--- src/rtl/mmcm_drp_ctrl_if.sv ---
`default_nettype none
// ============================================================================
// Module   : mmcm_drp_ctrl_if
// Brief    : Request, table-lookup, DRP and MMCM-control bundle of the
//            MMCM reconfiguration controller.
// Revision : 1.0
// ============================================================================
interface mmcm_drp_ctrl_if;
    logic        cfg_req;
    logic        cfg_mode;
    logic        cfg_busy;
    logic        cfg_done;
    logic        cfg_err;
    logic        tbl_mode;
    logic [4:0]  tbl_idx;
    logic [6:0]  tbl_addr;
    logic [15:0] tbl_mask;
    logic [15:0] tbl_data;
    logic [6:0]  drp_addr;
    logic [15:0] drp_di;
    logic [15:0] drp_do;
    logic        drp_den;
    logic        drp_dwe;
    logic        drp_drdy;
    logic        mmcm_rst;
    logic        mmcm_locked;
    logic        clk_locked;

    modport master (
        input  cfg_req, cfg_mode, tbl_addr, tbl_mask, tbl_data,
               drp_do, drp_drdy, mmcm_locked,
        output cfg_busy, cfg_done, cfg_err, tbl_mode, tbl_idx,
               drp_addr, drp_di, drp_den, drp_dwe, mmcm_rst, clk_locked
    );

    modport slave (
        output cfg_req, cfg_mode, tbl_addr, tbl_mask, tbl_data,
               drp_do, drp_drdy, mmcm_locked,
        input  cfg_busy, cfg_done, cfg_err, tbl_mode, tbl_idx,
               drp_addr, drp_di, drp_den, drp_dwe, mmcm_rst, clk_locked
    );
endinterface
`default_nettype wire

--- src/rtl/mmcm_drp_ctrl.sv ---
`default_nettype none
// ============================================================================
// Module   : mmcm_drp_ctrl
// Brief    : Read-modify-write MMCM reconfiguration over DRP from an external
//            mode/index table, then waits for lock.
// Revision : 1.0
// ============================================================================
module mmcm_drp_ctrl #(
    parameter int NUM_REGS     = 8,
    parameter int DRDY_TIMEOUT = 64,
    parameter int LOCK_TIMEOUT = 65535
) (
    input  wire logic     clk_100m,
    input  wire logic     rst_n,
    mmcm_drp_ctrl_if.master bus
);

    localparam int c_CNT_MAX = (DRDY_TIMEOUT > LOCK_TIMEOUT) ? DRDY_TIMEOUT : LOCK_TIMEOUT;
    localparam int c_CNT_W   = $clog2(c_CNT_MAX + 1);

    localparam logic [c_CNT_W-1:0] c_DRDY_LAST = c_CNT_W'(DRDY_TIMEOUT - 1);
    localparam logic [c_CNT_W-1:0] c_LOCK_LAST = c_CNT_W'(LOCK_TIMEOUT - 1);
    localparam logic [4:0]         c_IDX_LAST  = 5'(NUM_REGS - 1);

    localparam logic [3:0] c_S_IDLE      = 4'd0;
    localparam logic [3:0] c_S_RST       = 4'd1;
    localparam logic [3:0] c_S_RD        = 4'd2;
    localparam logic [3:0] c_S_RD_WAIT   = 4'd3;
    localparam logic [3:0] c_S_WR        = 4'd4;
    localparam logic [3:0] c_S_WR_WAIT   = 4'd5;
    localparam logic [3:0] c_S_LOCK_WAIT = 4'd6;
    localparam logic [3:0] c_S_DONE      = 4'd7;
    localparam logic [3:0] c_S_ERR       = 4'd8;

    logic [3:0]         r_state;
    logic [3:0]         w_state_nxt;
    logic [c_CNT_W-1:0] r_cnt;
    logic               r_lock_meta;
    logic               r_lock_sync;
    logic [4:0]         r_tbl_idx;
    logic               r_tbl_mode;
    logic [15:0]        r_rd_val;
    logic               r_cfg_err;

    logic               w_busy;
    logic               w_done;
    logic               w_den;
    logic               w_dwe;
    logic [6:0]         w_addr;
    logic [15:0]        w_di;
    logic               w_mmcm_rst;
    logic               w_in_wait;

    // LOCKED comes straight from the MMCM with no relation to clk_100m.
    always_ff @(posedge clk_100m or negedge rst_n) begin
        if (!rst_n) begin
            r_lock_meta <= 1'b0;
            r_lock_sync <= 1'b0;
        end else begin
            r_lock_meta <= bus.mmcm_locked;
            r_lock_sync <= r_lock_meta;
        end
    end

    always_ff @(posedge clk_100m or negedge rst_n) begin
        if (!rst_n) begin
            r_state <= c_S_IDLE;
        end else begin
            r_state <= w_state_nxt;
        end
    end

    // drdy is only looked at in the wait states, so a response coincident
    // with the den pulse (or arriving while idle) can never advance the FSM.
    always_comb begin
        w_state_nxt = r_state;
        case (r_state)
            c_S_IDLE:      if (bus.cfg_req) w_state_nxt = c_S_RST;
            c_S_RST:       w_state_nxt = c_S_RD;
            c_S_RD:        w_state_nxt = c_S_RD_WAIT;
            c_S_RD_WAIT: begin
                if (bus.drp_drdy)               w_state_nxt = c_S_WR;
                else if (r_cnt == c_DRDY_LAST)  w_state_nxt = c_S_ERR;
            end
            c_S_WR:        w_state_nxt = c_S_WR_WAIT;
            c_S_WR_WAIT: begin
                if (bus.drp_drdy)
                    w_state_nxt = (r_tbl_idx == c_IDX_LAST) ? c_S_LOCK_WAIT : c_S_RD;
                else if (r_cnt == c_DRDY_LAST)
                    w_state_nxt = c_S_ERR;
            end
            c_S_LOCK_WAIT: begin
                if (r_lock_sync)                w_state_nxt = c_S_DONE;
                else if (r_cnt == c_LOCK_LAST)  w_state_nxt = c_S_ERR;
            end
            c_S_DONE:      w_state_nxt = c_S_IDLE;
            c_S_ERR:       w_state_nxt = c_S_IDLE;
            default:       w_state_nxt = c_S_IDLE;
        endcase
    end

    always_comb begin
        w_busy     = (r_state != c_S_IDLE);
        w_done     = (r_state == c_S_DONE);
        w_den      = 1'b0;
        w_dwe      = 1'b0;
        w_addr     = 7'd0;
        w_di       = 16'd0;
        w_mmcm_rst = 1'b0;
        w_in_wait  = 1'b0;
        case (r_state)
            c_S_RST: begin
                w_mmcm_rst = 1'b1;
            end
            c_S_RD: begin
                w_mmcm_rst = 1'b1;
                w_den      = 1'b1;
                w_addr     = bus.tbl_addr;
            end
            c_S_RD_WAIT: begin
                w_mmcm_rst = 1'b1;
                w_in_wait  = 1'b1;
            end
            c_S_WR: begin
                w_mmcm_rst = 1'b1;
                w_den      = 1'b1;
                w_dwe      = 1'b1;
                w_addr     = bus.tbl_addr;
                w_di       = (r_rd_val & bus.tbl_mask) | (bus.tbl_data & ~bus.tbl_mask);
            end
            c_S_WR_WAIT: begin
                w_mmcm_rst = 1'b1;
                w_in_wait  = 1'b1;
            end
            c_S_LOCK_WAIT: begin
                w_in_wait  = 1'b1;
            end
            default: begin
                w_mmcm_rst = 1'b0;
            end
        endcase
    end

    // One counter serves all wait states; any state change restarts it.
    always_ff @(posedge clk_100m or negedge rst_n) begin
        if (!rst_n) begin
            r_cnt <= '0;
        end else if (w_state_nxt != r_state) begin
            r_cnt <= '0;
        end else if (w_in_wait) begin
            r_cnt <= r_cnt + 1'b1;
        end
    end

    always_ff @(posedge clk_100m or negedge rst_n) begin
        if (!rst_n) begin
            r_tbl_idx  <= 5'd0;
            r_tbl_mode <= 1'b0;
            r_rd_val   <= 16'd0;
            r_cfg_err  <= 1'b0;
        end else begin
            if (r_state == c_S_IDLE && bus.cfg_req) begin
                r_tbl_mode <= bus.cfg_mode;
                r_tbl_idx  <= 5'd0;
                r_cfg_err  <= 1'b0;
            end
            if (r_state == c_S_RD_WAIT && bus.drp_drdy) begin
                r_rd_val <= bus.drp_do;
            end
            if (r_state == c_S_WR_WAIT && bus.drp_drdy && r_tbl_idx != c_IDX_LAST) begin
                r_tbl_idx <= r_tbl_idx + 5'd1;
            end
            // Set on entry so the flag is already visible while in ERR.
            if (w_state_nxt == c_S_ERR) begin
                r_cfg_err <= 1'b1;
            end
        end
    end

    assign bus.cfg_busy   = w_busy;
    assign bus.cfg_done   = w_done;
    assign bus.cfg_err    = r_cfg_err;
    assign bus.tbl_mode   = r_tbl_mode;
    assign bus.tbl_idx    = r_tbl_idx;
    assign bus.drp_den    = w_den;
    assign bus.drp_dwe    = w_dwe;
    assign bus.drp_addr   = w_addr;
    assign bus.drp_di     = w_di;
    assign bus.mmcm_rst   = w_mmcm_rst;
    assign bus.clk_locked = r_lock_sync & ~w_busy;

endmodule
`default_nettype wire

--- src/flat_wrapper.sv ---
// flat-port wrapper written by rule: the top's interface ports become plain ports
module mmcm_drp_ctrl_flat 
#(
    parameter int NUM_REGS     = 8,
    parameter int DRDY_TIMEOUT = 64,
    parameter int LOCK_TIMEOUT = 65535
)
  (clk_100m, rst_n, bus_cfg_req, bus_cfg_mode, bus_tbl_addr, bus_tbl_mask, bus_tbl_data, bus_drp_do, bus_drp_drdy, bus_mmcm_locked, bus_cfg_busy, bus_cfg_done, bus_cfg_err, bus_tbl_mode, bus_tbl_idx, bus_drp_addr, bus_drp_di, bus_drp_den, bus_drp_dwe, bus_mmcm_rst, bus_clk_locked);
  mmcm_drp_ctrl_if bus_i ();
  input  wire logic clk_100m;
  input  wire logic rst_n;
  input wire logic [$bits(bus_i.cfg_req)-1:0] bus_cfg_req;
  input wire logic [$bits(bus_i.cfg_mode)-1:0] bus_cfg_mode;
  input wire logic [$bits(bus_i.tbl_addr)-1:0] bus_tbl_addr;
  input wire logic [$bits(bus_i.tbl_mask)-1:0] bus_tbl_mask;
  input wire logic [$bits(bus_i.tbl_data)-1:0] bus_tbl_data;
  input wire logic [$bits(bus_i.drp_do)-1:0] bus_drp_do;
  input wire logic [$bits(bus_i.drp_drdy)-1:0] bus_drp_drdy;
  input wire logic [$bits(bus_i.mmcm_locked)-1:0] bus_mmcm_locked;
  output wire logic [$bits(bus_i.cfg_busy)-1:0] bus_cfg_busy;
  output wire logic [$bits(bus_i.cfg_done)-1:0] bus_cfg_done;
  output wire logic [$bits(bus_i.cfg_err)-1:0] bus_cfg_err;
  output wire logic [$bits(bus_i.tbl_mode)-1:0] bus_tbl_mode;
  output wire logic [$bits(bus_i.tbl_idx)-1:0] bus_tbl_idx;
  output wire logic [$bits(bus_i.drp_addr)-1:0] bus_drp_addr;
  output wire logic [$bits(bus_i.drp_di)-1:0] bus_drp_di;
  output wire logic [$bits(bus_i.drp_den)-1:0] bus_drp_den;
  output wire logic [$bits(bus_i.drp_dwe)-1:0] bus_drp_dwe;
  output wire logic [$bits(bus_i.mmcm_rst)-1:0] bus_mmcm_rst;
  output wire logic [$bits(bus_i.clk_locked)-1:0] bus_clk_locked;
  assign bus_i.cfg_req = bus_cfg_req;
  assign bus_i.cfg_mode = bus_cfg_mode;
  assign bus_i.tbl_addr = bus_tbl_addr;
  assign bus_i.tbl_mask = bus_tbl_mask;
  assign bus_i.tbl_data = bus_tbl_data;
  assign bus_i.drp_do = bus_drp_do;
  assign bus_i.drp_drdy = bus_drp_drdy;
  assign bus_i.mmcm_locked = bus_mmcm_locked;
  assign bus_cfg_busy = bus_i.cfg_busy;
  assign bus_cfg_done = bus_i.cfg_done;
  assign bus_cfg_err = bus_i.cfg_err;
  assign bus_tbl_mode = bus_i.tbl_mode;
  assign bus_tbl_idx = bus_i.tbl_idx;
  assign bus_drp_addr = bus_i.drp_addr;
  assign bus_drp_di = bus_i.drp_di;
  assign bus_drp_den = bus_i.drp_den;
  assign bus_drp_dwe = bus_i.drp_dwe;
  assign bus_mmcm_rst = bus_i.mmcm_rst;
  assign bus_clk_locked = bus_i.clk_locked;
  mmcm_drp_ctrl #(.NUM_REGS(NUM_REGS), .DRDY_TIMEOUT(DRDY_TIMEOUT), .LOCK_TIMEOUT(LOCK_TIMEOUT)) u_core (.clk_100m(clk_100m), .rst_n(rst_n), .bus(bus_i));
endmodule
--- config.mk ---
export PLATFORM = asap7
export DESIGN_NAME = mmcm_drp_ctrl_flat
export DESIGN_NICKNAME = d
export VERILOG_FILES = /design/src/rtl/mmcm_drp_ctrl_if.sv /design/src/rtl/mmcm_drp_ctrl.sv /design/src/flat_wrapper.sv
export SDC_FILE = /design/constraint.sdc
export NUM_CORES = 1
export LEC_CHECK = 0
export CORE_ASPECT_RATIO = 0.6
export CORE_MARGIN = 2
export CORE_UTILIZATION = 40
export CORNER = BC
export DETAILED_ROUTE_END_ITERATION = 7
export DONT_BUFFER_PORTS = 1
export RECOVER_POWER = 50
export SYNTH_ARGS = -nofsm -noshare
export SYNTH_HDL_FRONTEND = slang
export SYNTH_SLANG_ARGS = --single-unit
export TNS_END_PERCENT = 50
--- constraint.sdc ---
# times in ps, capacitances in fF
create_clock -name clk_100m -period 381 [get_ports clk_100m]
set_input_delay 114.3 -clock clk_100m [delete_from_list [all_inputs] [get_ports clk_100m]]
set_output_delay 114.3 -clock clk_100m [all_outputs]
set_load 0.5 [all_outputs]
==> impl_metrics.tcl, run 1 <==
set metrics [dict create \
    outcome "completed" \
    post-route-drc-count 0 \
    antenna_violating_nets_post_route 0 \
    globalRouteTotalUtil_pct 5.41 \
    fmaxAchievable_ghz 2.94 \
    timing.hold.worst_path_depth 1 \
    dieHeight_um 11.9 \
    cts.hold.buffers_added 0 \
    synthArstFlopShare_pct 100 \
    design.core.area_um2 98.8 \
    clock_tree.htree_level_count 2 \
    static-leakage-power_nw 21.0 \
    final_setup_tns_ps 0 \
    insertion_delay_ps 43 \
    post_route_total_power_mw 0.690 \
    crit_path_top_delay_cell "DFFASRHQNx1_ASAP7_75t_R" \
    grt_max_degree 46 \
    crit_path_cell_trace "INVx1 > AND4x1 > OA211x2" \
    netlist_area_um2 41.4 \
    drive_gt1_share_pct 19.3 \
    numClockSinks 45 \
    instance_count_of_the_mapped_netlist 309 \
    startpoint_type_of_the_worst_setup_path "flop" \
    layout.filler_cells 508 \
    yosys.area_share.simple_pct 31.3 \
    grt_first_pass_wirelength_um 1410 \
    dpl.cell_count 395 \
    ff_latch_area_um2 17.1 \
    io_pins 97 \
    ctsRootBufferMaster "BUFx4_ASAP7_75t_R" \
    worst-path-buf-inv 1 \
    utilization_pct 45.4 \
    worst_ir_drop_vdd_v 0.00368 \
    hpwl_um 714 \
    final-max-slew-violation-count 0 \
    seq_area_frac_synth_pct 41.2 \
    drv_cap 0 \
    critical_path_fanout_max 18 \
    rr_worst_depth 5 \
    timing.final.setup_violations 0 \
    endpoint_type_of_the_worst_setup_path "output port" \
    flow.area_growth_from_synthesis_pct 8.46 \
    synthAdderAreaFrac_pct 0 \
    synth_compound_gate_area_share_pct 16.2 \
    critical-path-top-delay-family "flip-flops" \
    synth-xor-area-share_pct 4.65 \
    detail_route.iter0.violations 91 \
    layoutNonFillerInstCount 403 \
    postSynthRegisterBits 45 \
    first_global_vias 2538 \
    synth_area_leader_cell "DFFASRHQNx1_ASAP7_75t_R" \
    finish.net_count 407 \
    clock_skew_ps 2.63 \
    slew_headroom_pct 58.3 \
    report.final.hold_viol_count 0 \
    detail_route.wl_per_cell_um 2.24 \
    synth_top_flop_cell "DFFASRHQNx1_ASAP7_75t_R" \
    worstMarginPinSlew_ps 134 \
    yosys_warnings 1 \
    timing.setup.critical_path_class "flop to output port" \
    worstReg2RegStart "u_core.r_cnt[6]$_DFFE_PN0P_" \
    route.vias.total 2861 \
    reg2reg_setup_slack_ps 120 \
    die_area_um2 203 \
    route.detailed.vias_per_inst 7.10 \
    detailedRoute.firstPassIterationCount 2 \
    synth.top_cell.area_share_pct 41.2 \
    yosysUniqueCellTypes 31 \
    path_clk_slew_ps 18 \
    die_w_um 17.1 \
    io_buffers 0 \
    timing.critical_path.required_ps 267 \
    final.period_utilization_pct 89.4 \
    worstHoldEndpoint "u_core.r_lock_sync$_DFF_PN0_" \
    max-clock-path-buffers 2 \
    post_synth.cell_area_avg_um2 0.134 \
    post_cts.repair.setup_buffers 0 \
    row_count 28 \
    synth.cells.most_frequent "DFFASRHQNx1_ASAP7_75t_R, INVx1_ASAP7_75t_R, AO21x1_ASAP7_75t_R" \
    globalRouteOverflowTotal 0 \
    min-delay-path-class "flop to flop" \
    timing.hold.worst.start "u_core.r_lock_meta$_DFF_PN0_" \
    main_combinational_cell_family_by_area_after_synthesis "simple AND/OR/NAND/NOR gates" \
    multiInputGateArea_um2 21.6 \
    yosys.cell_count.top_type "DFFASRHQNx1_ASAP7_75t_R" \
    synth.top_cells.by_area "DFFASRHQNx1_ASAP7_75t_R, AO21x1_ASAP7_75t_R, NAND2x1_ASAP7_75t_R" \
    finalWorstPathRequiredPeriod_ps 341 \
    wl_um 904 \
    place.gp.congestion 0.553 \
    crit_arrival_ps 226 \
    antenna_cells 0 \
    start_util_pct 41.9 \
    cts_inserted_buffers 5 \
    crit_path_max_incr_delay_ps 73 \
    tritoncts_clock_tree "built" \
    crit_reg_reg_endpoint "u_core.r_cnt[5]$_DFFE_PN0P_" \
    rsz0062_at_grt "no" \
    p_per_area_nw_per_um2 15400 \
    ctsResizeCount 0 \
]
==> cell families (layout without fill, tap and decap cells) <==
| logic type | count (synthesis) | after routing |
|---|---|---|
| compound gates | 63 | 63 |
| simple gates | 140 | 140 |
| buf+inv | 48 | 42 |
| xor+xnor | 12 | 12 |
| other cells | 1 | 45 |
| flops | 45 | 45 |
==> per-stage QoR <==
step                      hold WS [ps]  worst slack (ps)  instance area (um2)
after floorplan                   30.8               112                 43.3
after global placement            31.4              90.6                 43.8
after detailed placement          31.1              87.3                 43.8
after CTS                         31.1              38.9                 44.9
after global routing              31.7              29.6                 44.9
final                             31.3              40.5                 44.9
==> cells in the final DEF (no fill, tap or decap), drive strengths merged <==
cell type / synthesis / routed
AND2: 26 / 26
AND3: 19 / 19
AND4: 11 / 11
AND5: 1 / 1
AO21: 29 / 29
AO211: 1 / 1
AO32: 2 / 2
AOI21: 4 / 4
AOI211: 1 / 1
AOI221: 1 / 1
BUF: 15 / 9
DFFASRHQN: 45 / 45
INV: 33 / 33
NAND2: 28 / 28
NAND3: 1 / 1
NOR2: 24 / 24
OA21: 3 / 3
OA211: 2 / 2
OAI21: 20 / 20
OR2: 3 / 3
OR3: 13 / 13
OR4: 12 / 12
OR5: 2 / 2
TIEHI: 1 / 45
XNOR2: 4 / 4
XOR2: 8 / 8
==> worst max-delay path by stage <==
| stage | endpoint | slack [ps] | depth (start not counted) | from |
|---|---|---|---|---|
| floorplan | bus_drp_di[10] | 112 | 5 | u_core.r_state[2]$_DFF_PN0_ |
| global placement | bus_drp_di[13] | 91 | 3 | u_core.r_state[2]$_DFF_PN0_ |
| detailed placement | bus_drp_di[13] | 87 | 3 | u_core.r_state[2]$_DFF_PN0_ |
| CTS | bus_drp_di[13] | 39 | 3 | u_core.r_state[2]$_DFF_PN0_ |
| global route | bus_drp_di[13] | 30 | 3 | u_core.r_state[2]$_DFF_PN0_ |
| finish | bus_drp_di[13] | 40 | 3 | u_core.r_state[2]$_DFF_PN0_ |
==> final cells by class <==
| class | instances | share of cell area, % |
|---|---|---|
| tie cells | 45 | 4.39 |
| well taps | 56 | 3.64 |
| clock buffers | 8 | 2.44 |
| inverters | 33 | 3.22 |
| flip-flops and latches | 45 | 38.0 |
| multi-input cells | 215 | 48.1 |
| repair buffers | 1 | 0.162 |
==> sequential cells by signal, indices dropped and copies added (netlist names) <==
signal and count:
u_core.r_rd_val 16, u_core.r_lock_meta 1, u_core.bus.tbl_idx 5, u_core.r_state 4
u_core.bus.cfg_err 1, u_core.r_lock_sync 1, u_core.bus.tbl_mode 1, u_core.r_cnt 16
==> power by group <==
part	internal [mW]	total (mW)	switching (mW)
combinational	0.134	0.295	0.161
clock	0.0726	0.129	0.0562
sequential	0.205	0.266	0.0611
==> metal layers <==
metal	routed length, um	share of wire [%]	GRT usage (%)	vias to the layer above
M1	-	-	-	1067
M2	388	43	13.3	1520
M7	0	0	0	-
M6	0	0	0	0
M5	82	9.1	2.38	0
M3	299	33	7.49	222
M4	133	15	3.79	52
Note: power is estimated with default switching activity, not from simulation.
==> run 2: changes to the inputs <==
--- a/config.mk
+++ b/config.mk
@@ -5,12 +5,15 @@
 export SDC_FILE = /design/constraint.sdc
 export NUM_CORES = 1
 export LEC_CHECK = 0
+export CELL_PAD_IN_SITES_DETAIL_PLACEMENT = 1
+export CELL_PAD_IN_SITES_GLOBAL_PLACEMENT = 1
 export CORE_ASPECT_RATIO = 0.6
 export CORE_MARGIN = 2
 export CORE_UTILIZATION = 40
 export CORNER = BC
 export DETAILED_ROUTE_END_ITERATION = 7
 export DONT_BUFFER_PORTS = 1
+export PLACE_DENSITY_LB_ADDON = 0.1
 export RECOVER_POWER = 50
 export SYNTH_ARGS = -nofsm -noshare
 export SYNTH_HDL_FRONTEND = slang
==> constraint.sdc (replaced) <==
# times in ps, capacitances in fF
create_clock -name clk_100m -period 440 [get_ports clk_100m]
set_input_delay 132 -clock clk_100m [delete_from_list [all_inputs] [get_ports clk_100m]]
set_output_delay 132 -clock clk_100m [all_outputs]
set_load 0.5 [all_outputs]
==> run 2 against run 1 <==
Net effect:
- critical path depth unchanged
- sequential power decreased by 13%
- flip-flop and latch count unchanged
- via count increased by 0.28%
- final cell count unchanged
- final area about the same
- die area unchanged
- clock power decreased by 12%
- largest cell class unchanged
- global-route usage increased by 0.22 points
- sequential share of layout area about the same
- non-clock buffer count unchanged
- setup slack improved by 37 ps
==> impl_metrics.tcl, run 2 (same netlist as run 1, synthesis figures left out) <==
set metrics [dict create \
    outcome "completed" \
    drv_cap 0 \
    fmaxAchievable_ghz 2.76 \
    timing.critical_path.required_ps 308 \
    place.gp.congestion 0.559 \
    clock_skew_ps 2.92 \
    row_count 28 \
    post_cts.repair.setup_buffers 0 \
    worstMarginPinSlew_ps 135 \
    finish.net_count 407 \
    dp_slack_ps 126 \
    post-route-drc-count 0 \
    p_per_area_nw_per_um2 13400 \
    finalWorstPathRequiredPeriod_ps 362 \
    critical_path_cell_count 3 \
    route.detailed.vias_per_inst 7.12 \
    io_buffers 0 \
    die_w_um 17.1 \
    wl_um 971 \
    numClockSinks 45 \
    grt_max_degree 46 \
    design.core.area_um2 98.8 \
    flow.area_growth_from_synthesis_pct 8.50 \
    layout_common_cells "DFFASRHQNx1_ASAP7_75t_R, TIEHIx1_ASAP7_75t_R, INVx1_ASAP7_75t_R, AO21x1_ASAP7_75t_R, NAND2x1_ASAP7_75t_R" \
    worst_ir_drop_vdd_v 0.00285 \
    timing.hold.worst_path_depth 1 \
    startpoint_type_of_the_worst_setup_path "flop" \
    globalRouteOverflowTotal 0 \
    first_global_vias 2531 \
    antenna_cells 0 \
    share_clk_of_total_power_pct 18.8 \
    intPower_mw 0.356 \
    static-leakage-power_nw 21.1 \
    io_pins 97 \
    drive_gt1_share_pct 19.3 \
    ctsRootBufferMaster "BUFx4_ASAP7_75t_R" \
    route.vias.total 2869 \
    detailedRoute.firstPassIterationCount 4 \
    crit_path_cell_trace "INVx1 > AND4x1 > OA211x2" \
    timing.setup.critical_path_class "flop to output port" \
    tritoncts_clock_tree "built" \
    report.final.hold_viol_count 0 \
    cts.hold.buffers_added 0 \
    cts_inserted_buffers 5 \
    endpoint_type_of_the_worst_setup_path "output port" \
    seqPwrFrac_pct 38.6 \
    start_util_pct 41.9 \
    detail_route.wl_per_cell_um 2.41 \
    globalRouteTotalUtil_pct 5.62 \
    grt_first_pass_wirelength_um 1440 \
    ctsResizeCount 0 \
    min-delay-path-class "flop to flop" \
    power.share.switching_pct 40.6 \
    dieHeight_um 11.9 \
    timing.final.setup_violations 0 \
    rsz0062_at_grt "no" \
    slew_headroom_pct 57.9 \
    rr_worst_depth 4 \
    crit_path_max_incr_delay_ps 74 \
    final-max-slew-violation-count 0 \
    max-clock-path-buffers 2 \
    crit_arrival_ps 230 \
    die_area_um2 203 \
    clock_tree.htree_level_count 2 \
    insertion_delay_ps 43 \
    power_switching_mw 0.243 \
    hpwl_um 768 \
    final_setup_tns_ps 0 \
    p_comb_share_pct 42.6 \
    critical-path-top-delay-family "flip-flops" \
    timing.final.ws_setup_ps 77.7 \
    critical_path_fanout_max 18 \
    worst-path-buf-inv 1 \
    crit_path_top_delay_cell "DFFASRHQNx1_ASAP7_75t_R" \
    final.period_utilization_pct 82.4 \
    path_clk_slew_ps 19 \
    antenna_violating_nets_post_route 0 \
    detail_route.iter0.violations 93 \
]
==> run 2: changes by cell type in the layout (fill, tap and decap cells not counted) <==
cell | before | now
BUFx2_ASAP7_75t_R | 1 | 0
BUFx3_ASAP7_75t_R | 0 | 1
==> run 2: through the flow <==
stage | cell area (um2) | instances | utilization [%] | power [mW] | hold slack (ps)
2_1_floorplan | 43.3 | 353 | - | 0.480 | 30.8
3_3_place_gp | 43.8 | 395 | 44.3 | 0.490 | 31.1
3_5_place_dp | 43.8 | 395 | 44.3 | 0.492 | 31.2
4_1_cts | 44.9 | 403 | 45.4 | 0.604 | 32.0
5_1_grt | 44.9 | 403 | 45.4 | 0.625 | 32.7
6_report | 44.9 | 403 | 45.4 | 0.600 | 31.8
==> run 2: power by group through the flow <==
stage	logic [mW]	registers, mW	clock network, mW
after CTS	0.258	0.231	0.115
after detailed placement	0.258	0.235	0
after global routing	0.271	0.235	0.119
after floorplan	0.267	0.213	0
final	0.256	0.231	0.113
after global placement	0.255	0.235	0
==> run 2: worst register-to-register path, stage by stage, from the launching register on <==
cell and delay, ps:
DFFASRHQNx1_ASAP7_75t_R 71, INVx1_ASAP7_75t_R 44, AND5x1_ASAP7_75t_R 72, BUFx3_ASAP7_75t_R 45, OA21x2_ASAP7_75t_R 24
==> run 2: area by class of cell <==
cell class	instances	area (um2)
repair buffers	1	0.0875
fillers	672	53.9
tie cells	45	1.97
multi-input cells	215	21.6
flip-flops and latches	45	17.1
clock buffers	8	1.09
well taps	56	1.63
inverters	33	1.44
==> run 2: path summary, 6_finish.rpt <==
path | from | endpoint | slack [ps]
max | u_core.r_state[2]$_DFF_PN0_ | bus_drp_di[13] | 78
min | u_core.r_lock_meta$_DFF_PN0_ | u_core.r_lock_sync$_DFF_PN0_ | 32
max reg2reg | u_core.r_state[0]$_DFF_PN0_ | u_core.r_rd_val[13]$_DFFE_PN0P_ | 173
min reg2reg | u_core.r_lock_meta$_DFF_PN0_ | u_core.r_lock_sync$_DFF_PN0_ | 32
max in group asynchronous | rst_n | u_core.r_cnt[1]$_DFFE_PN0P_ | 349
min in group asynchronous | rst_n | u_core.r_cnt[11]$_DFFE_PN0P_ | 68
==> run 2: routing by layer <==
layer / up-vias / track usage (%) / wire length [um]
M6: 0 / 0 / 0
M5: 0 / 2.30 / 78
M1: 1067 / - / -
M3: 186 / 7.90 / 331
M4: 56 / 4.02 / 131
M7: - / 0 / 0
M2: 1560 / 13.8 / 430
==> run 3: changes to the inputs <==
--- a/config.mk
+++ b/config.mk
@@ -5,6 +5,7 @@
 export SDC_FILE = /design/constraint.sdc
 export NUM_CORES = 1
 export LEC_CHECK = 0
+export ABC_AREA = 1
 export CELL_PAD_IN_SITES_DETAIL_PLACEMENT = 1
 export CELL_PAD_IN_SITES_GLOBAL_PLACEMENT = 1
 export CORE_ASPECT_RATIO = 0.6
==> constraint.sdc (replaced) <==
# times in ps, capacitances in fF
create_clock -name clk_100m -period 370 [get_ports clk_100m]
set_input_delay 111 -clock clk_100m [delete_from_list [all_inputs] [get_ports clk_100m]]
set_output_delay 111 -clock clk_100m [all_outputs]
set_load 0.5 [all_outputs]
==> run 3 against run 2 <==
Net effect:
- clock skew fell by 0.44 ps
- first-iteration DRC count fell by 41%
- die area rose by 4.5%
- synthesized cell count rose by 7.8%
- final area rose by 6.1%
- largest cell class unchanged
==> impl_metrics.tcl, run 3 <==
set metrics [dict create \
    grtUsagem3_pct 8.57 \
    flow.area_growth_from_synthesis_pct 8.19 \
    synth.top_cells.by_area "DFFASRHQNx1_ASAP7_75t_R, NOR2x1_ASAP7_75t_R, NAND2x1_ASAP7_75t_R" \
    worstMarginPinSlew_ps 120 \
    tritoncts_clock_tree "built" \
    postSynthRegisterBits 45 \
    endpoint_type_of_the_worst_setup_path "output port" \
    place.gp.congestion 0.530 \
    globalRouteOverflowTotal 0 \
    ctsResizeCount 0 \
    yosys.area_share.simple_pct 37.1 \
    drv_cap 0 \
    final.period_utilization_pct 90.3 \
    antenna_violating_nets_post_route 0 \
    cp_common_cell "AND2x2_ASAP7_75t_R" \
    rsz0062_at_grt "no" \
    timing.hold.worst.start "u_core.r_lock_meta$_DFF_PN0_" \
    startpoint_type_of_the_worst_setup_path "flop" \
    layout.cells.most_common "INVx1_ASAP7_75t_R" \
    outcome "completed" \
    reg2reg_setup_slack_ps 99 \
    numClockSinks 45 \
    grt_most_used_layer "M2" \
    timing.critical_path.required_ps 259 \
    grt_first_pass_wirelength_um 1470 \
    hpwl_um 780 \
    static-leakage-power_nw 23.6 \
    final_setup_tns_ps 0 \
    synth.top_cell.area_share_pct 38.8 \
    wl_um 944 \
    synthArstFlopShare_pct 100 \
    max-clock-path-buffers 2 \
    detail_route.iter0.violations 55 \
    crit_path_max_incr_delay_ps 68 \
    cts_inserted_buffers 5 \
    globalRouteTotalUtil_pct 5.41 \
    detailedRoute.firstPassIterationCount 4 \
    p_per_area_nw_per_um2 15300 \
    dp_slack_ps 84.7 \
    synth_top_flop_cell "DFFASRHQNx1_ASAP7_75t_R" \
    yosys_warnings 1 \
    crit_path_top_delay_cell "DFFASRHQNx1_ASAP7_75t_R" \
    crit_arrival_ps 223 \
    synth_compound_gate_area_share_pct 12.9 \
    slew_headroom_pct 62.6 \
    insertion_delay_ps 43 \
    post-route-drc-count 0 \
    synth.cells.most_frequent "INVx1_ASAP7_75t_R, NOR2x1_ASAP7_75t_R, DFFASRHQNx1_ASAP7_75t_R" \
    detail_route.wl_per_cell_um 2.16 \
    instance_count_of_the_mapped_netlist 333 \
    finalWorstPathRequiredPeriod_ps 334 \
    clock_tree.htree_level_count 2 \
    worst_ir_drop_vdd_v 0.00435 \
    rr_worst_depth 9 \
    path_clk_slew_ps 19 \
    fmaxAchievable_ghz 2.99 \
    layout_common_cells "INVx1_ASAP7_75t_R, NOR2x1_ASAP7_75t_R, DFFASRHQNx1_ASAP7_75t_R, TIEHIx1_ASAP7_75t_R, NAND2x1_ASAP7_75t_R" \
    die_area_um2 213 \
    first_global_vias 2675 \
    timing.hold.worst_path_depth 1 \
    timing.setup.critical_path_class "flop to output port" \
    post_cts.repair.setup_buffers 0 \
    final-max-slew-violation-count 0 \
    drive_gt1_share_pct 25.5 \
    crit_path_cell_trace "AND2x2 > AND2x4 > NOR2x2 > INVx1 > AND2x2" \
    worstHoldEndpoint "u_core.r_lock_sync$_DFF_PN0_" \
    grt_util_m4_pct 3.01 \
    post_synth.cell_area_avg_um2 0.132 \
    crit_reg_reg_endpoint "u_core.r_cnt[2]$_DFFE_PN0P_" \
    layout.filler_cells 700 \
    route.vias.total 2784 \
    dieHeight_um 12.1 \
    critical_path_fanout_max 19 \
    min-delay-path-class "flop to flop" \
    yosysUniqueCellTypes 30 \
    route.detailed.vias_per_inst 6.36 \
    finish.net_count 440 \
    start_util_pct 41.8 \
    main_combinational_cell_family_by_area_after_synthesis "simple AND/OR/NAND/NOR gates" \
    io_pins 97 \
    ctsRootBufferMaster "BUFx4_ASAP7_75t_R" \
    die_w_um 17.5 \
    yosys.cell_count.top_type "INVx1_ASAP7_75t_R" \
    synth-xor-area-share_pct 4.01 \
    worstReg2RegStart "u_core.r_state[0]$_DFF_PN0_" \
    io_buffers 0 \
    timing.final.ws_setup_ps 36.0 \
    design.core.area_um2 105 \
    report.final.hold_viol_count 0 \
    row_count 29 \
    timing.final.setup_violations 0 \
    grtUsagem2_pct 13.2 \
    antenna_cells 0 \
    seq_area_frac_synth_pct 38.8 \
    grt_max_degree 46 \
    clock_skew_ps 2.49 \
    synth_area_leader_cell "DFFASRHQNx1_ASAP7_75t_R" \
    cts.hold.buffers_added 0 \
    netlist_area_um2 44.0 \
    synthAdderAreaFrac_pct 0 \
]
[run 3: cell types whose count changed after synthesis, moves of 9 or more]
cell,before,now
NOR2x1_ASAP7_75t_R,23,49
INVx1_ASAP7_75t_R,33,50
OAI21x1_ASAP7_75t_R,20,4
NOR2x2_ASAP7_75t_R,1,15
OA21x2_ASAP7_75t_R,3,17
OR3x1_ASAP7_75t_R,13,0
AND4x1_ASAP7_75t_R,11,1
NAND2x1_ASAP7_75t_R,28,38
OR4x1_ASAP7_75t_R,11,1
AND3x2_ASAP7_75t_R,10,1
[run 3: report_power, final]
part	leakage, nW	switching (mW)	internal (mW)
combinational	18.1	0.214	0.156
clock	0.511	0.0579	0.0429
sequential	4.99	0.0495	0.208
total	23.6	0.322	0.408
[run 3: metal layers]
metal | wire [um] | vias to the layer above
M7 | 0 | -
M6 | 0 | 0
M5 | 72 | 0
M4 | 108 | 60
M3 | 349 | 152
M2 | 413 | 1506
M1 | - | 1066
[run 3: final cells by class]
| cell class | count | area (um2) | share of cell area, % |
|---|---|---|---|
| Clock buffer | 8 | 0.729 | 1.53 |
| Inverter | 54 | 2.45 | 5.15 |
| Multi-Input combinational cell | 227 | 23.6 | 49.6 |
| Sequential cell | 45 | 17.1 | 35.8 |
| Tap cell | 58 | 1.69 | 3.55 |
| Tie cell | 45 | 1.97 | 4.13 |
| Timing Repair Buffer | 1 | 0.0729 | 0.153 |
[run 3: worst max-delay path by stage]
stage,from,endpoint,slack [ps],depth (start not counted)
after CTS,u_core.r_state[0]$_DFF_PN0_,bus_drp_addr[2],37,5
after global routing,u_core.r_state[0]$_DFF_PN0_,bus_drp_addr[2],23,5
after floorplan,bus_tbl_mask[0],bus_drp_di[0],105,4
final,u_core.r_state[0]$_DFF_PN0_,bus_drp_addr[2],36,5
after detailed placement,u_core.r_state[0]$_DFF_PN0_,bus_drp_addr[2],85,5
after global placement,u_core.r_state[0]$_DFF_PN0_,bus_drp_addr[1],90,5
[run 3: critical path, delay by kind of cell (launching register included)]
kind	cells	cell delay, ps
flip-flops	1	68
buffers and inverters	1	18
AND/OR/NAND/NOR	4	92
[run 3: through the flow]
stage | instance area, um2 | utilization (%) | hold WS (ps) | instances | power, mW
final | 47.6 | 45.2 | 32.1 | 438 | 0.729
after global routing | 47.6 | 45.2 | 33.6 | 438 | 0.763
after CTS | 47.7 | 45.3 | 32.0 | 438 | 0.742
after detailed placement | 47.0 | 44.6 | 31.8 | 430 | 0.642
after global placement | 47.0 | 44.6 | 31.9 | 430 | 0.639
after floorplan | 45.9 | - | 30.8 | 377 | 0.636
[run 3: cell families after synthesis]
group           Yosys count
simple gates            158
other cells               1
flops                    45
buf+inv                  60
xor+xnor                 11
compound gates           58
